## config.mk

```make
export PLATFORM = ihp-sg13g2
export DESIGN_NAME = add_op_pipe_stage_flat
export DESIGN_NICKNAME = d
export VERILOG_FILES = /design/src/rtl/add_op_pipe_pkg.sv /design/src/rtl/AddOp.sv /design/src/rtl/add_op_pipe_stage_if.sv /design/src/rtl/AddOpImplNative.sv /design/src/rtl/add_op_result_fifo.sv /design/src/rtl/add_op_pipe_stage.sv /design/src/flat_wrapper.sv
export SDC_FILE = /design/constraint.sdc
export NUM_CORES = 1
export LEC_CHECK = 0
export BUFFER_PORTS_ARGS = -buffer_cell sg13g2_buf_2
export CELL_PAD_IN_SITES_DETAIL_PLACEMENT = 1
export CELL_PAD_IN_SITES_GLOBAL_PLACEMENT = 2
export CORE_ASPECT_RATIO = 1.75
export CORE_MARGIN = 25
export CORE_UTILIZATION = 40
export DETAILED_ROUTE_END_ITERATION = 10
export GPL_TIMING_DRIVEN = 0
export PLACE_DENSITY = 0.91
export SYNTH_ARGS = -nofsm -noshare
export SYNTH_HDL_FRONTEND = slang
export SYNTH_SLANG_ARGS = --single-unit
```

## constraint.sdc

```tcl
create_clock -name clk -period 2.2 [get_ports clk]
set_input_delay 0.22 -clock clk [delete_from_list [all_inputs] [get_ports clk]]
set_output_delay 0.22 -clock clk [all_outputs]
set_load 0.03 [all_outputs]
```

## src/rtl/add_op_pipe_pkg.sv

```systemverilog
// Shared types for the add_op_pipe_stage issue/retire slice.
// Optional flag storage is enabled by ADD_OP_PIPE_FLAGS_EN.
package add_op_pipe_pkg;

  localparam int ADD_OP_WIDTH = 32;
  localparam int ADD_OP_TAG_WIDTH = 4;
  localparam int FIFO_DEPTH = 2;
  localparam int MAX_OCC = 3;

  typedef logic [1:0] occ_t;

  typedef struct packed {
    logic [ADD_OP_WIDTH-1:0] result;
    logic [ADD_OP_TAG_WIDTH-1:0] tag;
`ifdef ADD_OP_PIPE_FLAGS_EN
    logic carry;
    logic overflow;
`endif
  } add_op_entry_t;

  // Carry recovered from operand and result MSBs, no second adder.
  function automatic logic add_carry(
    input logic a,
    input logic b,
    input logic r
  );
    return (a & b) | ((a | b) & ~r);
  endfunction

  function automatic logic add_overflow(
    input logic a,
    input logic b,
    input logic r
  );
    return (a == b) && (r != a);
  endfunction

endpackage

```

## src/rtl/AddOp.sv

```systemverilog
// AddOp core interface: operands in, wrapped sum out.
// Flag builds (ADD_OP_PIPE_FLAGS_EN) derive flags outside the core.
interface AddOp #(
  parameter int WIDTH = 32
);

  logic [WIDTH-1:0] lhs;
  logic [WIDTH-1:0] rhs;
  logic [WIDTH-1:0] result;

  modport master (
    output lhs,
    output rhs,
    input result
  );

  modport impl (
    input lhs,
    input rhs,
    output result
  );

endinterface

```

## src/rtl/add_op_pipe_stage_if.sv

```systemverilog
// Valid/ready operand and result channels of add_op_pipe_stage.
// Flag signals exist only with ADD_OP_PIPE_FLAGS_EN.
interface add_op_pipe_stage_if #(
  parameter int OPERAND_WIDTH = 32,
  parameter int TAG_WIDTH = 4
);

  logic in_valid;
  logic in_ready;
  logic [OPERAND_WIDTH-1:0] in_lhs;
  logic [OPERAND_WIDTH-1:0] in_rhs;
  logic [TAG_WIDTH-1:0] in_tag;

  logic out_valid;
  logic out_ready;
  logic [OPERAND_WIDTH-1:0] out_result;
  logic [TAG_WIDTH-1:0] out_tag;
`ifdef ADD_OP_PIPE_FLAGS_EN
  logic out_carry;
  logic out_overflow;
`endif

  modport master (
    output in_valid,
    input in_ready,
    output in_lhs,
    output in_rhs,
    output in_tag,
    input out_valid,
    output out_ready,
    input out_result,
`ifdef ADD_OP_PIPE_FLAGS_EN
    input out_carry,
    input out_overflow,
`endif
    input out_tag
  );

  modport slave (
    input in_valid,
    output in_ready,
    input in_lhs,
    input in_rhs,
    input in_tag,
    output out_valid,
    input out_ready,
    output out_result,
`ifdef ADD_OP_PIPE_FLAGS_EN
    output out_carry,
    output out_overflow,
`endif
    output out_tag
  );

endinterface

```

## src/rtl/AddOpImplNative.sv

```systemverilog
// Native combinational AddOp implementation.
// Same in all builds, including ADD_OP_PIPE_FLAGS_EN.
module AddOpImplNative (
  AddOp.impl op
);

  assign op.result = op.lhs + op.rhs;

endmodule

```

## src/rtl/add_op_result_fifo.sv

```systemverilog
// Two-entry result buffer with 1-bit wrapping pointers.
// Entry layout grows with ADD_OP_PIPE_FLAGS_EN via entry_t.
module add_op_result_fifo
  import add_op_pipe_pkg::*;
#(
  parameter type entry_t = add_op_entry_t
) (
  input  logic clk,
  input  logic rst_n,
  input  logic push,
  input  logic pop,
  input  entry_t din,
  output entry_t head,
  output logic [1:0] count
);

  entry_t mem [FIFO_DEPTH];
  logic wr_ptr;
  logic rd_ptr;

  always_ff @(posedge clk or negedge rst_n) begin
    if (!rst_n) begin
      for (int i = 0; i < FIFO_DEPTH; i++) begin
        mem[i] <= '0;
      end
      wr_ptr <= 1'b0;
      rd_ptr <= 1'b0;
      count <= 2'd0;
    end else begin
      if (push) begin
        mem[wr_ptr] <= din;
        wr_ptr <= ~wr_ptr;
      end
      if (pop) begin
        rd_ptr <= ~rd_ptr;
      end
      count <= count + {1'b0, push} - {1'b0, pop};
    end
  end

  assign head = mem[rd_ptr];

endmodule

```

## src/rtl/add_op_pipe_stage.sv

```systemverilog
// Issue/retire stage: operand register -> AddOp -> 2-entry result FIFO.
// ADD_OP_PIPE_FLAGS_EN adds carry/overflow outputs.
module add_op_pipe_stage
  import add_op_pipe_pkg::*;
#(
  parameter int OPERAND_WIDTH = ADD_OP_WIDTH,
  parameter int TAG_WIDTH = ADD_OP_TAG_WIDTH
) (
  input  logic clk,
  input  logic rst_n,
  add_op_pipe_stage_if.slave io
);

  localparam int MSB = OPERAND_WIDTH - 1;

  typedef struct packed {
    logic [OPERAND_WIDTH-1:0] result;
    logic [TAG_WIDTH-1:0] tag;
`ifdef ADD_OP_PIPE_FLAGS_EN
    logic carry;
    logic overflow;
`endif
  } entry_t;

  logic ready_q;
  logic s1_valid;
  logic [OPERAND_WIDTH-1:0] s1_lhs;
  logic [OPERAND_WIDTH-1:0] s1_rhs;
  logic [TAG_WIDTH-1:0] s1_tag;
  occ_t occ;
  logic [1:0] count;
  logic push_in;
  logic advance;
  logic pop;
  entry_t s1_entry;
  entry_t head;

  AddOp #(.WIDTH(OPERAND_WIDTH)) add_bus ();

  AddOpImplNative u_impl (
    .op(add_bus.impl)
  );

  assign add_bus.lhs = s1_lhs;
  assign add_bus.rhs = s1_rhs;

  assign push_in = io.in_valid && io.in_ready;
  // Advance looks only at the registered count; no out_ready path.
  assign advance = s1_valid && (count < 2'(FIFO_DEPTH));
  assign pop = io.out_valid && io.out_ready;

  assign io.in_ready = ready_q && (occ < 2'(MAX_OCC));

  always_ff @(posedge clk or negedge rst_n) begin
    if (!rst_n) begin
      ready_q <= 1'b0;
      occ <= '0;
    end else begin
      ready_q <= 1'b1;
      occ <= occ + {1'b0, push_in} - {1'b0, pop};
    end
  end

  always_ff @(posedge clk or negedge rst_n) begin
    if (!rst_n) begin
      s1_valid <= 1'b0;
      s1_lhs <= '0;
      s1_rhs <= '0;
      s1_tag <= '0;
    end else begin
      if (push_in) begin
        s1_valid <= 1'b1;
        s1_lhs <= io.in_lhs;
        s1_rhs <= io.in_rhs;
        s1_tag <= io.in_tag;
      end else if (advance) begin
        s1_valid <= 1'b0;
      end
    end
  end

  always_comb begin
    s1_entry = '0;
    s1_entry.result = add_bus.result;
    s1_entry.tag = s1_tag;
`ifdef ADD_OP_PIPE_FLAGS_EN
    s1_entry.carry = add_carry(
      s1_lhs[MSB], s1_rhs[MSB], add_bus.result[MSB]);
    s1_entry.overflow = add_overflow(
      s1_lhs[MSB], s1_rhs[MSB], add_bus.result[MSB]);
`endif
  end

  add_op_result_fifo #(
    .entry_t(entry_t)
  ) u_fifo (
    .clk(clk),
    .rst_n(rst_n),
    .push(advance),
    .pop(pop),
    .din(s1_entry),
    .head(head),
    .count(count)
  );

  assign io.out_valid = (count != 2'd0);
  assign io.out_result = head.result;
  assign io.out_tag = head.tag;
`ifdef ADD_OP_PIPE_FLAGS_EN
  assign io.out_carry = head.carry;
  assign io.out_overflow = head.overflow;
`endif

endmodule

```

## src/flat_wrapper.sv

```systemverilog
// flat-port wrapper written by rule: the top's interface ports become plain ports
module add_op_pipe_stage_flat import add_op_pipe_pkg::*;
#(
  parameter int OPERAND_WIDTH = ADD_OP_WIDTH,
  parameter int TAG_WIDTH = ADD_OP_TAG_WIDTH
)
  (clk, rst_n, io_in_valid, io_in_ready, io_in_lhs, io_in_rhs, io_in_tag, io_out_valid, io_out_ready, io_out_result, io_out_tag);
  add_op_pipe_stage_if #(.OPERAND_WIDTH(OPERAND_WIDTH), .TAG_WIDTH(TAG_WIDTH)) io_i ();
  input  logic clk;
  input  logic rst_n;
  input wire logic [$bits(io_i.in_valid)-1:0] io_in_valid;
  output wire logic [$bits(io_i.in_ready)-1:0] io_in_ready;
  input wire logic [$bits(io_i.in_lhs)-1:0] io_in_lhs;
  input wire logic [$bits(io_i.in_rhs)-1:0] io_in_rhs;
  input wire logic [$bits(io_i.in_tag)-1:0] io_in_tag;
  output wire logic [$bits(io_i.out_valid)-1:0] io_out_valid;
  input wire logic [$bits(io_i.out_ready)-1:0] io_out_ready;
  output wire logic [$bits(io_i.out_result)-1:0] io_out_result;
  output wire logic [$bits(io_i.out_tag)-1:0] io_out_tag;
  assign io_i.in_valid = io_in_valid;
  assign io_in_ready = io_i.in_ready;
  assign io_i.in_lhs = io_in_lhs;
  assign io_i.in_rhs = io_in_rhs;
  assign io_i.in_tag = io_in_tag;
  assign io_out_valid = io_i.out_valid;
  assign io_i.out_ready = io_out_ready;
  assign io_out_result = io_i.out_result;
  assign io_out_tag = io_i.out_tag;
  add_op_pipe_stage #(.OPERAND_WIDTH(OPERAND_WIDTH), .TAG_WIDTH(TAG_WIDTH)) u_core (.clk(clk), .rst_n(rst_n), .io(io_i));
endmodule
```

# Word-level counts from Yosys, hierarchy flattened
# Index checks and enable logic that the tools add are counted.
dict set report totals {
  ff_bits 148
  input_bits 72
  output_inout_bits 38
  word_cells 42
}
dict set report classes {
  addsub 5
  magnitude_cmp 5
  mux 8
  bitwise_logic 4
  n_reduce_logical 7
}
# cell count
set op_table {}
lappend op_table {{two-way mux 36 bit} 4}
lappend op_table {{bitwise mux 72 bit} 1}
lappend op_table {{demux 36 bit (select 1 bit)} 1}
lappend op_table {{adder 32 bit} 1}
lappend op_table {{logical AND 1 bit} 5}
lappend op_table {{adder 2 x 1 -> 2 bit} 2}
lappend op_table {{>= comparator 2 bit (second input constant)} 2}
lappend op_table {{less-than comparator 2 bit (second input constant)} 2}
lappend op_table {{NOT 1 -> 2 bit} 2}
lappend op_table {{nonzero test 2 bit} 2}
lappend op_table {{subtractor 2 x 1 -> 2 bit} 2}
lappend op_table {{less-than comparator 2 x 1 -> 1 bit (second input constant)} 1}
lappend op_table {{two-way mux 1 bit} 2}
lappend op_table {{NOT 1 bit} 2}

# Longest topological paths before layout
# Gate-level depths: netlist of the first run.
dict set report logic_depth {
  ltp_word 6
  ltp_mapped 15
  depth_no_buf 12
}

# By module
# From an unflattened synthesis of the first run, not the netlist that was laid out.
dict set report hier_totals {
  hier_cells 608
  area_unflattened_um2 13821.9
}
# mod n_inst cells_each area_per_inst_um2
set modules_own_cells {}
lappend modules_own_cells {add_op_result_fifo 1 206 6109.1}
lappend modules_own_cells {add_op_pipe_stage 1 164 5272.6}
lappend modules_own_cells {AddOpImplNative 1 238 2440.2}

# Worst setup path before layout of the first run
# Ideal clock, no wire load.
dict set report synth_timing {
  path_kind {register to register}
  startpoint {register u_core.s1_lhs[1], in the netlist u_core.add_bus.lhs[1]}
  endpoint {register u_core.u_fifo.mem[64] in the netlist's numbering}
  arrival_ns 1.782
  required_time_ns 2.070
  path_slack_ns 0.288
  stages_incl_launch_ff 15
  n_path_buf 2
  period_less_slack_ns 1.912
  path_cell_list {dfrbpq_1 a22oi_1 o21ai_1 nand4_1 nand4_1 buf_4 a221oi_1 o21ai_1 buf_4 nor4_1 nor4_2 o21ai_1 a21oi_1 xor2_1 o21ai_1}
}
dict set report synth_via {
  elab_chain_cells 2
}
# item line
set synth_rtl {}
lappend synth_rtl {{start, declared} add_op_pipe_stage.sv:27} ;# logic [OPERAND_WIDTH-1:0] s1_lhs;
lappend synth_rtl {{start signal, assigned} add_op_pipe_stage.sv:73} ;# s1_lhs <= io.in_lhs;
lappend synth_rtl {{adder 32 bit} AddOpImplNative.sv:7} ;# assign op.result = op.lhs + op.rhs;
lappend synth_rtl {{bitwise mux 72 bit} add_op_result_fifo.sv:31} ;# mem[wr_ptr] <= din;
lappend synth_rtl {{end signal, assigned by index} add_op_result_fifo.sv:31}
lappend synth_rtl {{end, declared} add_op_result_fifo.sv:17} ;# entry_t mem [FIFO_DEPTH];
# Every way passes these cells.
# A chain may end at the register's enable or synchronous reset.

# Worst setup path after layout of the first run
dict set report layout_timing {
  startpoint {register u_core.s1_lhs[1], in the netlist u_core.add_bus.lhs[1]}
  endpoint {register u_core.u_fifo.mem[71] in the netlist's numbering}
}
# The elaborated chain is that of the path after synthesis.

==> impl_metrics.ini, run 1 <==
[clock_tree]
cts_tree = built
cts_htree_levels = 5
clock_sinks = 148
clk_pin_slew_ps = 30
cts_buffer_depth = 3
cts_buffers = 49
clock-root-buffer = buf_8
clk_latency_ps = 370

[sta]
rsz0062_at_grt = yes
setup_tns_ps = 0
fin_hold_ws_ps = 40.97
finalMaxSlewViolations = 0
worst-slew-pin-transition_ps = 317.7
drv_fanout = 1
hold_viol = 0
clock_skew_ps = 8.139
relSlewSlack = 0.8733
period_minus_slack_ps = 2132
fin_ws_ps = 68.38
period_share = 0.9689
setup_viol = 0
clock.fmax_mhz = 469.1

[logic_synthesis]
synthMuxAreaShare = 0.1507
synth-seq-area-share = 0.5372
ys_seq_elements = 148
synth_compound_area_frac = 0.09194
synth_simple_gate_area_frac = 0.1058
synthTopCellsByArea = dfrbpq_1 (54%), mux2_1 (15%), o21ai_1 (5.8%), xnor2_1 (5.4%), nand2_1 (4.9%)
yosysTopAreaCell = dfrbpq_1
mappedNetlistNets = 765
synth_area_um2 = 13500
syn_inst = 693
ys_types = 32
synth.top_cell.area_share = 0.5372
synth_comb_area_leader = multiplexers
synth_xor_area_frac = 0.07420
ys_warn_count = 1
synth_area_per_cell_um2 = 19.48
synth_ff_type = dfrbpq_1

[setup_path]
timing.rr.end = u_core.u_fifo.mem[71]$_DFFE_PN0P_
path_depth = 14
critPathBufInv = 2
reg2reg_depth = 14
cp_data_arrival_time_ps = 2380
crit_start = u_core.add_bus.lhs[1]$_DFFE_PN0P_
end_kind = flop
cp-start-kind = flop
crit_end = u_core.u_fifo.mem[71]$_DFFE_PN0P_
slowest_delay_ps = 230
critical_path.top_delay_family = compound AO/OA/AOI/OAI gates
rr_startpoint = u_core.add_bus.lhs[1]$_DFFE_PN0P_
cp_cell_sequence = a22oi_1 > o21ai_1 > nand4_1 > nand4_1 > buf_4 > a22oi_1 > buf_2 > a221oi_1 > nor3_2 > a221oi_1 > o21ai_1 > a21oi_1 > xnor2_1 > o21ai_1
worstPathRequired_ps = 2450
critPathKind = flop to flop
cp_max_fo = 4
crit_top_cell = o21ai_1
rrSetupSlack_ps = 70
cpMaxStageDelayCell = a221oi_1

[drt]
metal4_wirelength_um = 391
via_per_inst = 5.992
wire_per_inst_um = 30.97
metal2_length_um = 17760
dr_wl_metal3_um = 11030
routed_wl_um = 29180
first_pass_iters = 4
drcViolationCount = 0
ant_nets = 0
drt_iter0_markers = 247
routed-via-count = 5644

[final_layout]
drive_gt1_frac = 0.2059
stdcell_area_um2 = 16730
fillers = 2136
area_delta_synth_final_pct = 23.97
nets = 1004
n_antenna_cell = 0

[floorplanning]
fp.dieH_um = 293.0
io_pins = 110
die_area_um2 = 55340
start_util = 0.4100
taps = 0
die_x_um = 188.9
num_rows = 63
core_um2 = 32920

[placement]
hpwl_um = 22480
port_buffers = 109
dp_slack_ps = -191.0
placed_cell_area_um2 = 14870
place.gp.congestion = 0.5050

[global_routing]
track_usage = 0.07083
grt_antenna_before_repair = 0
grt_overflow = 0
grt_max_degree = 17
grt_pass1_vias = 6065
grt_pass1_wl_um = 43780

[power_and_ir_drop]
powerDensity_nw_per_um2 = 850.2
ir_drop_uv = 18310
leakage_uw = 1.047

[job]
max-cap-violations = 0

[worst_hold_path]
hold_path_class = primary input to flop

[status]
violations = max-fanout violations
status = complete, but fails checks
placed cells by master, fill, tap and decap left out, drive strengths merged, types with 9 or more instances in the layout:
| cell type | count |
|---|---|
| xnor2 | 50 |
| nor2 | 23 |
| a21oi | 20 |
| a21o | 9 |
| nand3 | 11 |
| o21ai | 87 |
| buf | 280 |
| mux2 | 112 |
| inv | 27 |
| nand2 | 91 |
| xor2 | 19 |
| dfrbpq | 148 |
cells in the mapped netlist, types with 6 or more instances:
cell      instances
buf_1            33
dfrbpq_1        148
o21ai_1          87
nor2_1           23
xnor2_1          50
or2_1             7
nor4_1            6
inv_1            15
a21o_1            9
mux2_1          111
nand4_1           7
nor2b_1           6
nor3_1            6
a221oi_1          7
nand3_1          11
nand2_1          91
a21oi_1          20
xor2_1           19
and2_1            6
where the power goes:
part	internal (uW)	switching [uW]	total [uW]
clock network	2170	944	3110
logic	2350	2880	5230
registers	5330	551	5880
total	9850	4380	14200
metrics by stage:
step,utilization,total power [uW],instances
after CTS,0.5018,14140,923
after detailed placement,0.4517,10890,855
after global routing,0.5083,15020,942
final,0.5083,14230,942
after floorplan,-,9404,693
after global placement,0.4400,10680,802
logic make-up (layout without fill, tap and decap cells):
family | Yosys count | count (layout)
AO/OA/AOI/OAI | 128 | 128
XOR/XNOR | 69 | 69
buffers and inverters | 61 | 310
flip-flops | 148 | 148
multiplexers | 112 | 112
other | 1 | 1
AND/OR/NAND/NOR | 174 | 174
registers in the layout (all words and copies together) (netlist names):
register and flops:
u_core.s1_tag 4, u_core.s1_valid 1, u_core.u_fifo.wr_ptr 1, u_core.ready_q 1
u_core.add_bus.lhs 32, u_core.occ 2, u_core.u_fifo.count 2, u_core.add_bus.rhs 32
u_core.u_fifo.rd_ptr 1, u_core.u_fifo.mem 72
area by class of cell:
type,count,area (um^2),share of cell area
Sequential cell,148,7261,0.4340
Multi-Input combinational cell,483,5781,0.3455
Timing Repair Buffer,188,1579,0.09434
Clock buffer,49,1504,0.08989
Buffer,46,453.6,0.02711
Inverter,15,81.65,0.004880
Clock inverter,12,65.32,0.003904
Tie cell,1,7.258,0.0004337
worst min-delay path by stage:
stage | start | end | slack (ps) | cells past startpoint
after CTS | io_in_lhs[14] | u_core.add_bus.lhs[14]$_DFFE_PN0P_ | 9 | 2
after global routing | io_in_lhs[22] | u_core.add_bus.lhs[22]$_DFFE_PN0P_ | -1 | 2
after floorplan | u_core.occ[1]$_DFF_PN0_ | u_core.occ[1]$_DFF_PN0_ | 260 | 1
after global placement | u_core.u_fifo.mem[67]$_DFFE_PN0P_ | u_core.u_fifo.mem[67]$_DFFE_PN0P_ | 270 | 2
final | io_in_lhs[14] | u_core.add_bus.lhs[14]$_DFFE_PN0P_ | 40 | 2
after detailed placement | u_core.u_fifo.mem[44]$_DFFE_PN0P_ | u_core.u_fifo.mem[44]$_DFFE_PN0P_ | 280 | 2
repair_timing:
item                                    CTS  global route
endpoints found under the setup margin   13            14
resized for setup                         3            15
hold endpoints to repair                  0             1
hold buffers                              0             1
setup buffers                             7            18
pin swaps                                 6            25
metal layers:
metal   vias up  global-route usage  share of wire
Metal5        -                   0              0
Metal4        0                   0          0.013
Metal3       56             0.09548           0.38
Metal2     2595              0.2002           0.61
Metal1     2993                   -              -
Power figures use the tool's default switching activity.
==> run 2, diff against run 1 <==
--- a/config.mk
+++ b/config.mk
@@ -10,10 +10,12 @@
 export CELL_PAD_IN_SITES_GLOBAL_PLACEMENT = 2
 export CORE_ASPECT_RATIO = 1.75
 export CORE_MARGIN = 25
-export CORE_UTILIZATION = 40
+export CORE_UTILIZATION = 41
+export CTS_BUF_LIST = sg13g2_buf_8
 export DETAILED_ROUTE_END_ITERATION = 10
 export GPL_TIMING_DRIVEN = 0
-export PLACE_DENSITY = 0.91
+export HOLD_SLACK_MARGIN = 0.06
+export PLACE_DENSITY = 0.92
 export SYNTH_ARGS = -nofsm -noshare
 export SYNTH_HDL_FRONTEND = slang
 export SYNTH_SLANG_ARGS = --single-unit
==> run 2 against run 1 <==
  * The flow still finishes with violations (max-fanout violations)
  * Maximum frequency rose by 0.53%
  * Final cell count fell by 0.74%
  * Clock power fell by 20%
  * Count of clock-buffer cells in the layout did not move
  * Critical endpoint is now u_core.u_fifo.mem[35]$_DFFE_PN0P_
  * Largest cell class unchanged
  * Highest routed layer unchanged
==> impl_metrics.ini, run 2 (synthesis gave the netlist of run 1 again) <==
[floorplanning]
io_pins = 110
die_x_um = 187.2
die_area_um2 = 54280
num_rows = 63
core_um2 = 32460
fp.dieH_um = 290.0
taps = 0
start_util = 0.4158

[drt]
routed_wl_um = 28690
first_pass_iters = 4
drt_iter0_markers = 250
via_per_inst = 5.954
ant_nets = 0
wire_per_inst_um = 30.68
drcViolationCount = 0
routed-via-count = 5567

[setup_path]
rr_startpoint = u_core.add_bus.rhs[1]$_DFFE_PN0P_
rrSetupSlack_ps = 80
end_kind = flop
timing.rr.end = u_core.u_fifo.mem[35]$_DFFE_PN0P_
worstPathRequired_ps = 2380
cp_data_arrival_time_ps = 2300
cp_max_fo = 5
reg2reg_depth = 15
critPathKind = flop to flop
cp-start-kind = flop

[power_and_ir_drop]
powerDensity_nw_per_um2 = 830.4
ir_drop_uv = 6635
leakage_uw = 1.037

[sta]
period_share = 0.9638
fin_hold_ws_ps = 108.4
worst-slew-pin-transition_ps = 324.0
hold_viol = 0
finalMaxSlewViolations = 0
period_minus_slack_ps = 2120
relSlewSlack = 0.8708
clock.fmax_mhz = 471.6
drv_fanout = 1
fin_ws_ps = 79.57
rsz0062_at_grt = yes
setup_viol = 0
clock_skew_ps = 9.637
setup_tns_ps = 0

[clock_tree]
clk_latency_ps = 300
cts_htree_levels = 5
cts_buffers = 49
hold_buffers = 0
clk_pin_slew_ps = 30
cts_tree = built
clock-root-buffer = buf_8
clock_sinks = 148
cts_buffer_depth = 3

[global_routing]
grt_max_degree = 17
grt_overflow = 0
track_usage = 0.07131
grt_pass1_wl_um = 43390
grt_antenna_before_repair = 0
grt_pass1_vias = 6070

[final_layout]
regArea_um2 = 7265
fillers = 2111
drive_gt1_frac = 0.2086
n_antenna_cell = 0
largest_reg_flops = 72
nets = 997
multi_input_area_um2 = 5784
top_register = u_core.u_fifo.mem
final_common_cell = dfrbpq_1
area_delta_synth_final_pct = 21.09
final_cell_mix = dfrbpq_1 (140), buf_2 (113), mux2_1 (111)

[placement]
place.gp.congestion = 0.4867
dp_slack_ps = -186.9
hpwl_um = 22200
port_buffers = 109

[status]
violations = max-fanout violations
status = complete, but fails checks

[job]
max-cap-violations = 0

[worst_hold_path]
holdPathEnd = u_core.add_bus.lhs[5]$_DFFE_PN0P_
hold-path-cell-count = 2
hold_start = io_in_lhs[5]
hold_path_class = primary input to flop
## run 2: through the flow
step	std cells	cell area (um^2)	util	total power [uW]
floorplan	693	13500	-	9404
global placement	802	14490	0.4462	10670
detailed placement	855	14870	0.4581	10870
CTS	921	16170	0.4981	13480
global route	935	16340	0.5035	14380
finish	935	16340	0.5035	13570
## run 2: timing repair
item                                    CTS  global route
pin swaps                                 5            26
resized for setup                         3            17
endpoints found under the setup margin   13            16
setup buffers                             5            16
## run 2: how the worst max path moves through the flow
stage | endpoint | cells after the start | start
finish | u_core.u_fifo.mem[35]$_DFFE_PN0P_ | 15 | u_core.add_bus.rhs[1]$_DFFE_PN0P_
global route | u_core.u_fifo.mem[71]$_DFFE_PN0P_ | 17 | u_core.add_bus.lhs[21]$_DFFE_PN0P_
CTS | u_core.u_fifo.mem[35]$_DFFE_PN0P_ | 14 | u_core.add_bus.rhs[0]$_DFFE_PN0P_
detailed placement | u_core.u_fifo.mem[35]$_DFFE_PN0P_ | 14 | u_core.add_bus.lhs[19]$_DFFE_PN0P_
global placement | u_core.u_fifo.mem[35]$_DFFE_PN0P_ | 13 | u_core.add_bus.rhs[0]$_DFFE_PN0P_
floorplan | u_core.u_fifo.mem[64]$_DFFE_PN0P_ | 14 | u_core.add_bus.lhs[1]$_DFFE_PN0P_
## run 2: layout make-up
type / count / share of cell area
Inverter: 15 / 0.004996
Clock inverter: 12 / 0.003996
Buffer: 44 / 0.02664
Clock buffer: 49 / 0.07071
Sequential cell: 148 / 0.4445
Tie cell: 1 / 0.0004441
Timing Repair Buffer: 183 / 0.09480
Multi-Input combinational cell: 483 / 0.3539
## run 2: layer usage
layer	wire [um]	GRT usage	vias up
Metal5	0	0	-
Metal4	231	0	0
Metal3	11180	0.1007	25
Metal2	17270	0.1933	2566
Metal1	-	-	2976
## run 2: critical path, stage by stage (launching register included)
cell,delay [ps]
dfrbpq_2,200
a22oi_1,90
o21ai_1,210
nand4_1,160
nand4_1,80
buf_4,110
a22oi_1,100
buf_8,120
a221oi_1,180
nor3_2,90
a221oi_1,150
buf_2,120
o21ai_1,70
a21oi_2,80
xnor2_1,160
o21ai_1,80
## run 2: where the power goes
| part | internal [uW] | total (uW) | switching (uW) |
|---|---|---|---|
| clock | 1640 | 2500 | 852 |
| sequential | 5330 | 5900 | 569 |
| combinational | 2340 | 5170 | 2840 |
| total | 9310 | 13600 | 4260 |
==> run 3, diff against run 2 <==
--- a/config.mk
+++ b/config.mk
@@ -8,8 +8,8 @@
 export BUFFER_PORTS_ARGS = -buffer_cell sg13g2_buf_2
 export CELL_PAD_IN_SITES_DETAIL_PLACEMENT = 1
 export CELL_PAD_IN_SITES_GLOBAL_PLACEMENT = 2
-export CORE_ASPECT_RATIO = 1.75
-export CORE_MARGIN = 25
+export CORE_ASPECT_RATIO = 1.4
+export CORE_MARGIN = 20
 export CORE_UTILIZATION = 41
 export CTS_BUF_LIST = sg13g2_buf_8
 export DETAILED_ROUTE_END_ITERATION = 10
==> run 3 against run 2 <==
  * The flow still finishes with violations (max-fanout violations)
  * Setup slack worse by 78 ps
  * Die area is 9.3% lower
  * Via count is 1.7% lower
  * Core utilization hardly changed
  * Final cell count is 0.32% lower
  * Critical path depth stayed put
  * Sequential share of layout area is 0.064 points higher
  * Sequential power hardly changed
  * Wire length is 2.1% lower
  * Clock power hardly changed
  * Critical path type unchanged
==> impl_metrics.ini, run 3 (synthesis gave the netlist of run 1 again) <==
[status]
status = complete, but fails checks
violations = max-fanout violations

[sta]
clock.fmax_mhz = 454.9
drv_fanout = 1
period_minus_slack_ps = 2198
fin_hold_ws_ps = 111.1
setup_viol = 0
finalMaxSlewViolations = 0
hold_viol = 0
worst-slew-pin-transition_ps = 313.6
relSlewSlack = 0.8749
rsz0062_at_grt = yes
clock_skew_ps = 7.683
period_share = 0.9993

[placement]
dp.cells = 854
place.gp.congestion = 0.5042
hpwl_um = 21610
port_buffers = 109
placed_cell_area_um2 = 14860

[clock_tree]
cts_tree = built
clk_latency_ps = 300
cts_htree_levels = 5
clock-root-buffer = buf_8
hold_buffers = 0
cts_buffer_depth = 3
clock_sinks = 148
clk_pin_slew_ps = 30
cts_buffers = 49

[setup_path]
cp-start-kind = flop
cpMaxStageDelayCell = o21ai_1
crit_top_cell = o21ai_1
cp_max_fo = 8
cp_data_arrival_time_ps = 2370
worstPathRequired_ps = 2370
cp_cell_sequence = buf_8 > buf_1 > nand3_1 > a21oi_1 > o21ai_1 > nand4_1 > o21ai_1 > a221oi_1 > nor3_2 > a221oi_1 > buf_2 > o21ai_1 > a21oi_1 > xnor2_1 > o21ai_1
end_kind = flop
critPathKind = flop to flop
slowest_delay_ps = 200

[floorplanning]
die_x_um = 193.3
fp.dieH_um = 254.7
io_pins = 110
taps = 0
start_util = 0.4164
die_area_um2 = 49240
core_um2 = 32410
num_rows = 56

[final_layout]
nets = 994
n_antenna_cell = 0
area_delta_synth_final_pct = 20.92
largest_reg_flops = 72
top_register = u_core.u_fifo.mem
final_cells = 932
final_cell_mix = dfrbpq_1 (140), buf_2 (112), mux2_1 (111)
final_common_cell = dfrbpq_1
drive_gt1_frac = 0.2103
stdcell_area_um2 = 16320

[power_and_ir_drop]
switching_power_uw = 4267
p_clk_frac = 0.185
powerDensity_nw_per_um2 = 832.7
ir_drop_uv = 6453
leakage_uw = 1.037
internal_power_uw = 9321
power_frac_seq = 0.434
combPwrFrac = 0.380
switching_share = 0.3140

[global_routing]
grt_max_degree = 17
track_usage = 0.07605
grt_pass1_vias = 5959
grt_antenna_before_repair = 0
grt_overflow = 0
grt_pass1_wl_um = 42310

[drt]
drt_iter0_markers = 238
via_per_inst = 5.871
routed-via-count = 5472
ant_nets = 0
metal2_length_um = 16840
routed_wl_um = 28090
maxUsedRoutingLayer = Metal4
dr_wl_metal3_um = 11160
first_pass_iters = 4
wire_per_inst_um = 30.14
metal4_wirelength_um = 90
drcViolationCount = 0

[worst_hold_path]
hold_path_class = primary input to flop

[job]
max-cap-violations = 0
==> run 3: per-stage QoR <==
stage | total power, uW | utilization | setup TNS (ps) | worst slack (ps)
2_1_floorplan | 9404 | - | 0 | 288.1
3_3_place_gp | 10650 | 0.4469 | -3016 | -100.9
3_5_place_dp | 10870 | 0.4586 | -1305 | -228.9
4_1_cts | 13510 | 0.4987 | 0 | 9.113
5_1_grt | 14360 | 0.5035 | -1808 | -253.3
6_report | 13590 | 0.5035 | 0 | 1.514
==> run 3: layer usage <==
metal	up-vias	GRT usage
Metal1	2983	-
Metal2	2469	0.2020
Metal3	20	0.1111
Metal4	0	0
Metal5	-	0
==> run 3: final cells by class <==
cell class,instances,area [um^2]
Clock inverter,12,65.32
Clock buffer,49,1156
Sequential cell,148,7265
Tie cell,1,7.258
Inverter,15,81.65
Fill cell,2108,16090
Timing Repair Buffer,180,1526
Buffer,44,435.5
Multi-Input combinational cell,483,5784
==> run 3: critical path, delay by kind of cell (launching register included) <==
kind                   cells  cell delay (ps)
AO/OA/AOI/OAI              8              990
AND/OR/NAND/NOR            3              420
buffers and inverters      3              320
flip-flops                 1              180
XOR/XNOR                   1              150
==> run 3: power groups by stage <==
stage	Combinational [uW]	Sequential, uW	Clock [uW]
5_1_grt	5690	6020	2660
6_report	5170	5900	2520
4_1_cts	5080	5880	2540
3_3_place_gp	4770	5880	0
2_1_floorplan	3660	5740	0
3_5_place_dp	4950	5910	0
==> run 3: repair_timing <==
action | in CTS | in global routing
cloned | 0 | 0
setup buffers | 7 | 12
setup endpoints to repair | 14 | 18
pin swaps | 6 | 33
resized for setup | 3 | 20
==> run 3: worst paths after layout <==
kind	cells after the start	slack, ps	from	end
max	15	2	u_core.add_bus.lhs[19]$_DFFE_PN0P_	u_core.u_fifo.mem[35]$_DFFE_PN0P_
min	2	110	io_in_lhs[13]	u_core.add_bus.lhs[13]$_DFFE_PN0P_
max reg2reg	15	2	u_core.add_bus.lhs[19]$_DFFE_PN0P_	u_core.u_fifo.mem[35]$_DFFE_PN0P_
min reg2reg	2	280	u_core.u_fifo.mem[34]$_DFFE_PN0P_	u_core.u_fifo.mem[34]$_DFFE_PN0P_
max in group asynchronous	6	990	rst_n	u_core.u_fifo.mem[0]$_DFFE_PN0P_
min in group asynchronous	3	460	rst_n	u_core.u_fifo.mem[53]$_DFFE_PN0P_
